$ cat config.mk
export PLATFORM = asap7
export DESIGN_NAME = spi_slave_mclk_flat
export DESIGN_NICKNAME = d
export VERILOG_FILES = /design/src/rtl/spi_slave_mclk_if.sv /design/src/rtl/spi_slave_mclk.sv /design/src/flat_wrapper.sv
export SDC_FILE = /design/constraint.sdc
export NUM_CORES = 1
export LEC_CHECK = 0
export BUFFER_PORTS_ARGS = -buffer_cell BUFx2_ASAP7_75t_R
export CAP_MARGIN = 20
export CORE_ASPECT_RATIO = 1.25
export CORE_MARGIN = 1.2
export CORE_UTILIZATION = 58
export CORNER = BC
export DETAILED_ROUTE_END_ITERATION = 10
export HOLD_SLACK_MARGIN = 15.0
export PLACE_DENSITY = 0.81
export SYNTH_ARGS = -nofsm -noshare
export SYNTH_HDL_FRONTEND = slang
export SYNTH_SLANG_ARGS = --single-unit
$ cat constraint.sdc
# times in ps, capacitances in fF
create_clock -name mclk -period 210 [get_ports mclk]
set_input_delay 10.5 -clock mclk [delete_from_list [all_inputs] [get_ports mclk]]
set_output_delay 10.5 -clock mclk [all_outputs]
set_load 1 [all_outputs]
$ cat src/rtl/spi_slave_mclk_if.sv
// SPI pins plus the SoC-side TX/RX handshake of the mclk-domain SPI responder.
// The slave modport is the responder side; the master modport drives both the SPI pins and the SoC strobes.
interface spi_slave_mclk_if #(
  parameter int unsigned WIDTH = 8
);
  logic             sclk;
  logic             cs;
  logic             mosi;
  logic             miso;
  logic             load;
  logic [WIDTH-1:0] data_in;
  logic             read;
  logic [WIDTH-1:0] data_out;
  logic             rx_valid;
  logic             tx_full;
  logic             busy;
  logic             overrun;

  modport slave (
    input  sclk, cs, mosi, load, data_in, read,
    output miso, data_out, rx_valid, tx_full, busy, overrun
  );

  modport master (
    output sclk, cs, mosi, load, data_in, read,
    input  miso, data_out, rx_valid, tx_full, busy, overrun
  );
endinterface

$ cat src/rtl/spi_slave_mclk.sv
// Mode-0, MSB-first SPI responder clocked only by mclk; sclk/cs/mosi are oversampled.
// Provides a 1-deep TX buffer and a 1-deep RX holding register with sticky overrun.
module spi_slave_mclk #(
  parameter int unsigned     WIDTH       = 8,
  parameter int unsigned     SYNC_STAGES = 2,
  parameter logic [WIDTH-1:0] DEFAULT_TX = WIDTH'(8'hFF)
) (
  input logic              mclk,
  input logic              reset,
  spi_slave_mclk_if.slave  bus
);

  localparam int unsigned CNT_W = (WIDTH > 2) ? $clog2(WIDTH) : 1;

  typedef enum logic {
    IDLE   = 1'b0,
    ACTIVE = 1'b1
  } state_e;

  // Input synchronizers; cs resets to its inactive (high) level
  logic [SYNC_STAGES-1:0] sclk_sync_q;
  logic [SYNC_STAGES-1:0] cs_sync_q;
  logic [SYNC_STAGES-1:0] mosi_sync_q;
  logic                   sclk_prev_q;

  always_ff @(posedge mclk or posedge reset) begin
    if (reset) begin
      sclk_sync_q <= '0;
      cs_sync_q   <= '1;
      mosi_sync_q <= '0;
      sclk_prev_q <= 1'b0;
    end else begin
      sclk_sync_q <= {sclk_sync_q[SYNC_STAGES-2:0], bus.sclk};
      cs_sync_q   <= {cs_sync_q[SYNC_STAGES-2:0], bus.cs};
      mosi_sync_q <= {mosi_sync_q[SYNC_STAGES-2:0], bus.mosi};
      sclk_prev_q <= sclk_sync_q[SYNC_STAGES-1];
    end
  end

  logic sclk_s;
  logic cs_s;
  logic mosi_s;
  logic sclk_rise;
  logic sclk_fall;

  assign sclk_s    = sclk_sync_q[SYNC_STAGES-1];
  assign cs_s      = cs_sync_q[SYNC_STAGES-1];
  assign mosi_s    = mosi_sync_q[SYNC_STAGES-1];
  assign sclk_rise = sclk_s & ~sclk_prev_q;
  assign sclk_fall = ~sclk_s & sclk_prev_q;

  state_e             state_q,    state_d;
  logic [CNT_W-1:0]   bit_cnt_q,  bit_cnt_d;
  logic [WIDTH-1:0]   tx_buf_q,   tx_buf_d;
  logic [WIDTH-1:0]   tx_sr_q,    tx_sr_d;
  logic [WIDTH-1:0]   rx_sr_q,    rx_sr_d;
  logic [WIDTH-1:0]   data_out_q, data_out_d;
  logic               miso_q,     miso_d;
  logic               rx_valid_q, rx_valid_d;
  logic               tx_full_q,  tx_full_d;
  logic               busy_q,     busy_d;
  logic               overrun_q,  overrun_d;
  logic [WIDTH-1:0]   tx_next_c;
  logic [WIDTH-1:0]   rx_byte_c;

  always_ff @(posedge mclk or posedge reset) begin
    if (reset) begin
      state_q    <= IDLE;
      bit_cnt_q  <= '0;
      tx_buf_q   <= '0;
      tx_sr_q    <= '0;
      rx_sr_q    <= '0;
      data_out_q <= '0;
      miso_q     <= 1'b0;
      rx_valid_q <= 1'b0;
      tx_full_q  <= 1'b0;
      busy_q     <= 1'b0;
      overrun_q  <= 1'b0;
    end else begin
      state_q    <= state_d;
      bit_cnt_q  <= bit_cnt_d;
      tx_buf_q   <= tx_buf_d;
      tx_sr_q    <= tx_sr_d;
      rx_sr_q    <= rx_sr_d;
      data_out_q <= data_out_d;
      miso_q     <= miso_d;
      rx_valid_q <= rx_valid_d;
      tx_full_q  <= tx_full_d;
      busy_q     <= busy_d;
      overrun_q  <= overrun_d;
    end
  end

  // Next-state and next-output logic; read is applied first so a same-cycle
  // byte completion re-asserts rx_valid, and load is applied last so a
  // same-cycle reload takes the old buffer while tx_full ends up set.
  always_comb begin
    state_d    = state_q;
    bit_cnt_d  = bit_cnt_q;
    tx_buf_d   = tx_buf_q;
    tx_sr_d    = tx_sr_q;
    rx_sr_d    = rx_sr_q;
    data_out_d = data_out_q;
    miso_d     = miso_q;
    rx_valid_d = rx_valid_q;
    tx_full_d  = tx_full_q;
    overrun_d  = overrun_q;
    busy_d     = ~cs_s;
    tx_next_c  = tx_full_q ? tx_buf_q : DEFAULT_TX;
    rx_byte_c  = {rx_sr_q[WIDTH-2:0], mosi_s};

    if (bus.read) begin
      rx_valid_d = 1'b0;
      overrun_d  = 1'b0;
    end

    case (state_q)
      IDLE: begin
        miso_d = 1'b0;
        if (!cs_s) begin
          state_d   = ACTIVE;
          tx_sr_d   = tx_next_c;
          tx_full_d = 1'b0;
          bit_cnt_d = '0;
          rx_sr_d   = '0;
          miso_d    = tx_next_c[WIDTH-1];
        end
      end
      ACTIVE: begin
        if (cs_s) begin
          state_d   = IDLE;
          bit_cnt_d = '0;
          tx_sr_d   = '0;
          rx_sr_d   = '0;
          miso_d    = 1'b0;
        end else if (sclk_rise) begin
          rx_sr_d   = rx_byte_c;
          bit_cnt_d = bit_cnt_q + CNT_W'(1);
          if (bit_cnt_q == CNT_W'(WIDTH - 1)) begin
            bit_cnt_d  = '0;
            data_out_d = rx_byte_c;
            rx_valid_d = 1'b1;
            if (rx_valid_q && !bus.read) begin
              overrun_d = 1'b1;
            end
          end
        end else if (sclk_fall) begin
          if (bit_cnt_q != '0) begin
            tx_sr_d = tx_sr_q << 1;
            miso_d  = tx_sr_q[WIDTH-2];
          end else begin
            // Byte boundary with cs still low: start the next byte
            tx_sr_d   = tx_next_c;
            tx_full_d = 1'b0;
            miso_d    = tx_next_c[WIDTH-1];
          end
        end
      end
      default: begin
        state_d = IDLE;
      end
    endcase

    if (bus.load) begin
      tx_buf_d  = bus.data_in;
      tx_full_d = 1'b1;
    end
  end

  assign bus.miso     = miso_q;
  assign bus.data_out = data_out_q;
  assign bus.rx_valid = rx_valid_q;
  assign bus.tx_full  = tx_full_q;
  assign bus.busy     = busy_q;
  assign bus.overrun  = overrun_q;

endmodule

$ cat src/flat_wrapper.sv
// flat-port wrapper written by rule: the top's interface ports become plain ports
module spi_slave_mclk_flat 
#(
  parameter int unsigned     WIDTH       = 8,
  parameter int unsigned     SYNC_STAGES = 2,
  parameter logic [WIDTH-1:0] DEFAULT_TX = WIDTH'(8'hFF)
)
  (mclk, reset, bus_sclk, bus_cs, bus_mosi, bus_load, bus_data_in, bus_read, bus_miso, bus_data_out, bus_rx_valid, bus_tx_full, bus_busy, bus_overrun);
  spi_slave_mclk_if #(.WIDTH(WIDTH)) bus_i ();
  input logic mclk;
  input logic reset;
  input wire logic [$bits(bus_i.sclk)-1:0] bus_sclk;
  input wire logic [$bits(bus_i.cs)-1:0] bus_cs;
  input wire logic [$bits(bus_i.mosi)-1:0] bus_mosi;
  input wire logic [$bits(bus_i.load)-1:0] bus_load;
  input wire logic [$bits(bus_i.data_in)-1:0] bus_data_in;
  input wire logic [$bits(bus_i.read)-1:0] bus_read;
  output wire logic [$bits(bus_i.miso)-1:0] bus_miso;
  output wire logic [$bits(bus_i.data_out)-1:0] bus_data_out;
  output wire logic [$bits(bus_i.rx_valid)-1:0] bus_rx_valid;
  output wire logic [$bits(bus_i.tx_full)-1:0] bus_tx_full;
  output wire logic [$bits(bus_i.busy)-1:0] bus_busy;
  output wire logic [$bits(bus_i.overrun)-1:0] bus_overrun;
  assign bus_i.sclk = bus_sclk;
  assign bus_i.cs = bus_cs;
  assign bus_i.mosi = bus_mosi;
  assign bus_i.load = bus_load;
  assign bus_i.data_in = bus_data_in;
  assign bus_i.read = bus_read;
  assign bus_miso = bus_i.miso;
  assign bus_data_out = bus_i.data_out;
  assign bus_rx_valid = bus_i.rx_valid;
  assign bus_tx_full = bus_i.tx_full;
  assign bus_busy = bus_i.busy;
  assign bus_overrun = bus_i.overrun;
  spi_slave_mclk #(.WIDTH(WIDTH), .SYNC_STAGES(SYNC_STAGES), .DEFAULT_TX(DEFAULT_TX)) u_core (.mclk(mclk), .reset(reset), .bus(bus_i));
endmodule
==> results.txt <==
core footprint -> 49.9 um^2
hold crit path type -> in2reg
Mapped Area -> 30.3 um^2
CP Max Fanout -> 10
sequential-to-total area share from yosys stat -> 56.4%
WP data required -> 238 ps
number of nets in the layout -> 336
routed wire length -> 562 um
Rows -> 29
worst skew pair latency -> 43 ps
largest net degree at the start of global routing -> 46
die area -> 92.8 um^2
max-cap violation count -> 0
Worst Hold Depth -> 5
TritonRoute pass-1 iters -> 4
largest family of logic cells by synthesized area -> compound AO/OA/AOI/OAI gates
Critical Path End Type -> flop
clock skew -> 5.47 ps
IO Port Bufs -> 27
routability cong. -> 0.486
global-route wire length before repair -> 943 um
# H-tree levels -> 2
cts hold-fix bufs -> 51
synth unique cells -> 25
pwr dens -> 15,500 mW/mm^2
routed vias/inst -> 5.69
vias in the first global route -> 2,103
Fmax -> 5.35 GHz
number of vias in the routed layout -> 2,163
CTS resizes -> 0
VDD IR max -> 3.60 mV
Final period util -> 89.0%
grt total ovfl -> 0
TNS Setup -> 0 ps
adder-cell share of the synthesized area -> 0%
initial core utilization -> 60.7%
CTS max path bufs -> 2
Avg Cell Area, Syn -> 0.158 um^2
Pins Over Slew Limit -> 0
crit path DAT -> 215 ps
placed wire-length estimate -> 359 um
Iteration-0 DRC Markers -> 63
complex-gate fraction of the synthesized area -> 19.1%
Final setup violation count -> 0
design area -> 40.2 um^2
ant diodes -> 0
R2R depth -> 4
Num CTS Buffers -> 5
Power Total -> 621 uW
Setup CP Type -> reg2reg
wire per inst -> 1.48 um
# DRC -> 0
Util after Layout -> 80.5%
Die Span Y -> 10.5 um
CP Launch Type -> flop
Post-CTS Setup Repair Bufs -> 0
Final min period -> 187 ps
share of cells above drive strength 1 -> 42.5%
Clock Pin Slew Worst Setup and Hold Paths -> 33 ps
RSZ-0062 raised after global routing -> no
io pins -> 28
Overall Global Routing Usage -> 7.90%
XOR/XNOR share of the synthesized area -> 0%
chip width -> 8.86 um
run status -> complete, no violations
Layout area overhead -> 32.7%
Syn. warnings -> 1
Final Hold Fails -> 0
Pleak -> 0.0180 uW
CTS tree -> built
area post-placement -> 35.7 um^2
Sink Count -> 45
Slew @ Worst Pin -> 109 ps
ANT nets after route -> 0
simple-gate share of the synthesized area -> 16.3%
Synth Register Bits -> 45
Post-Syn Instances -> 192
Clock Root Buffer -> BUFx2
Slew HR -> 66.0%
==> final cells by class <==
| cell class | instances | area [um^2] |
|---|---|---|
| Inverter | 36 | 1.57 |
| Tie cell | 45 | 1.97 |
| Sequential cell | 45 | 17.1 |
| Timing Repair Buffer | 88 | 6.53 |
| Tap cell | 58 | 1.69 |
| Multi-Input combinational cell | 100 | 10.7 |
| Clock buffer | 6 | 0.437 |
| Clock inverter | 2 | 0.175 |
| Fill cell | 234 | 9.74 |
==> cells by family (layout without fill, tap and decap cells) <==
family,count (synthesis),after routing
buf+inv,46,132
compound gates,49,49
flops,45,45
other cells,1,45
simple gates,51,51
==> synthesized netlist by cell type, drive strengths merged <==
cell type,n,area share [%]
DFFASRHQN,45,56
INV,36,5.2
OA21,17,5.7
AND2,13,3.8
NAND2,11,3.2
BUF,10,2.9
AOI21,9,3.5
OR4,8,2.7
AND4,7,2.4
OAI22,7,3.4
OA22,6,2.9
NOR2,4,1.5
AO21,3,0.87
OA211,3,1.2
OR3,3,0.87
AND3,2,0.58
OAI21,2,0.77
AND5,1,0.39
AO32,1,0.39
AOI22,1,0.48
NAND3,1,0.53
OR5,1,0.39
TIEHI,1,0.14
==> registers in the layout, summed over array words and instances (netlist names), 2 cells and up <==
name,flops
u_core.cs_sync_q,2
u_core.sclk_sync_q,2
u_core.tx_buf_q,8
u_core.bit_cnt_q,3
u_core.mosi_sync_q,2
u_core.bus.data_out,8
u_core.rx_sr_q,7
u_core.tx_sr_q,7
==> placed cells by master, fill, tap and decap left out, types with 7 or more instances in the layout <==
master / netlist / final
AND2x2: 13 / 13
AND4x1: 7 / 7
AOI21x1: 9 / 9
BUFx2: 8 / 86
BUFx3: 0 / 8
DFFASRHQNx1: 45 / 45
INVx1: 36 / 36
NAND2x1: 11 / 11
OA21x2: 17 / 17
OAI22x1: 7 / 7
OR4x1: 8 / 8
TIEHIx1: 1 / 45
==> per-layer routing <==
| layer | track usage, % | wire (um) | vias to the layer above |
|---|---|---|---|
| M7 | 0 | 0 | - |
| M6 | 0 | 0 | 0 |
| M5 | 2.94 | 20 | 0 |
| M4 | 2.45 | 48 | 14 |
| M3 | 18.1 | 316 | 117 |
| M2 | 14.7 | 176 | 1181 |
| M1 | - | - | 851 |
==> final timing paths <==
check | from | to | slack (ps)
worst max register to register | u_core.bit_cnt_q[2] | u_core.bus.overrun | 23
max in group asynchronous | reset | u_core.cs_sync_q[1] | 145
worst min register to register | u_core.sclk_sync_q[0] | u_core.sclk_sync_q[1] | 32
worst min-delay path | bus_data_in[6] | u_core.tx_buf_q[6] | 16
worst max-delay path | u_core.bit_cnt_q[2] | u_core.bus.overrun | 23
min in group asynchronous | reset | u_core.tx_buf_q[4] | 20
==> where the power goes <==
part | internal [uW] | switching [uW] | total, uW
clock network | 45.0 | 107 | 152
registers | 265 | 16.4 | 281
logic | 93.9 | 93.7 | 188
==> critical path, stage by stage (launching register included) <==
cell         delay [ps]
DFFASRHQNx1          49
OR3x1                30
OR5x1                56
OA21x2               29
NOR2x2                7
==> metrics by stage <==
step	std cells	hold WS (ps)	worst slack (ps)
2_1_floorplan	236	0.528	32.8
3_3_place_gp	319	11.5	34.0
3_5_place_dp	319	11.6	31.9
4_1_cts	378	15.0	25.7
5_1_grt	380	15.3	17.3
6_report	380	16.4	23.1
Power figures use the tool's default switching activity.
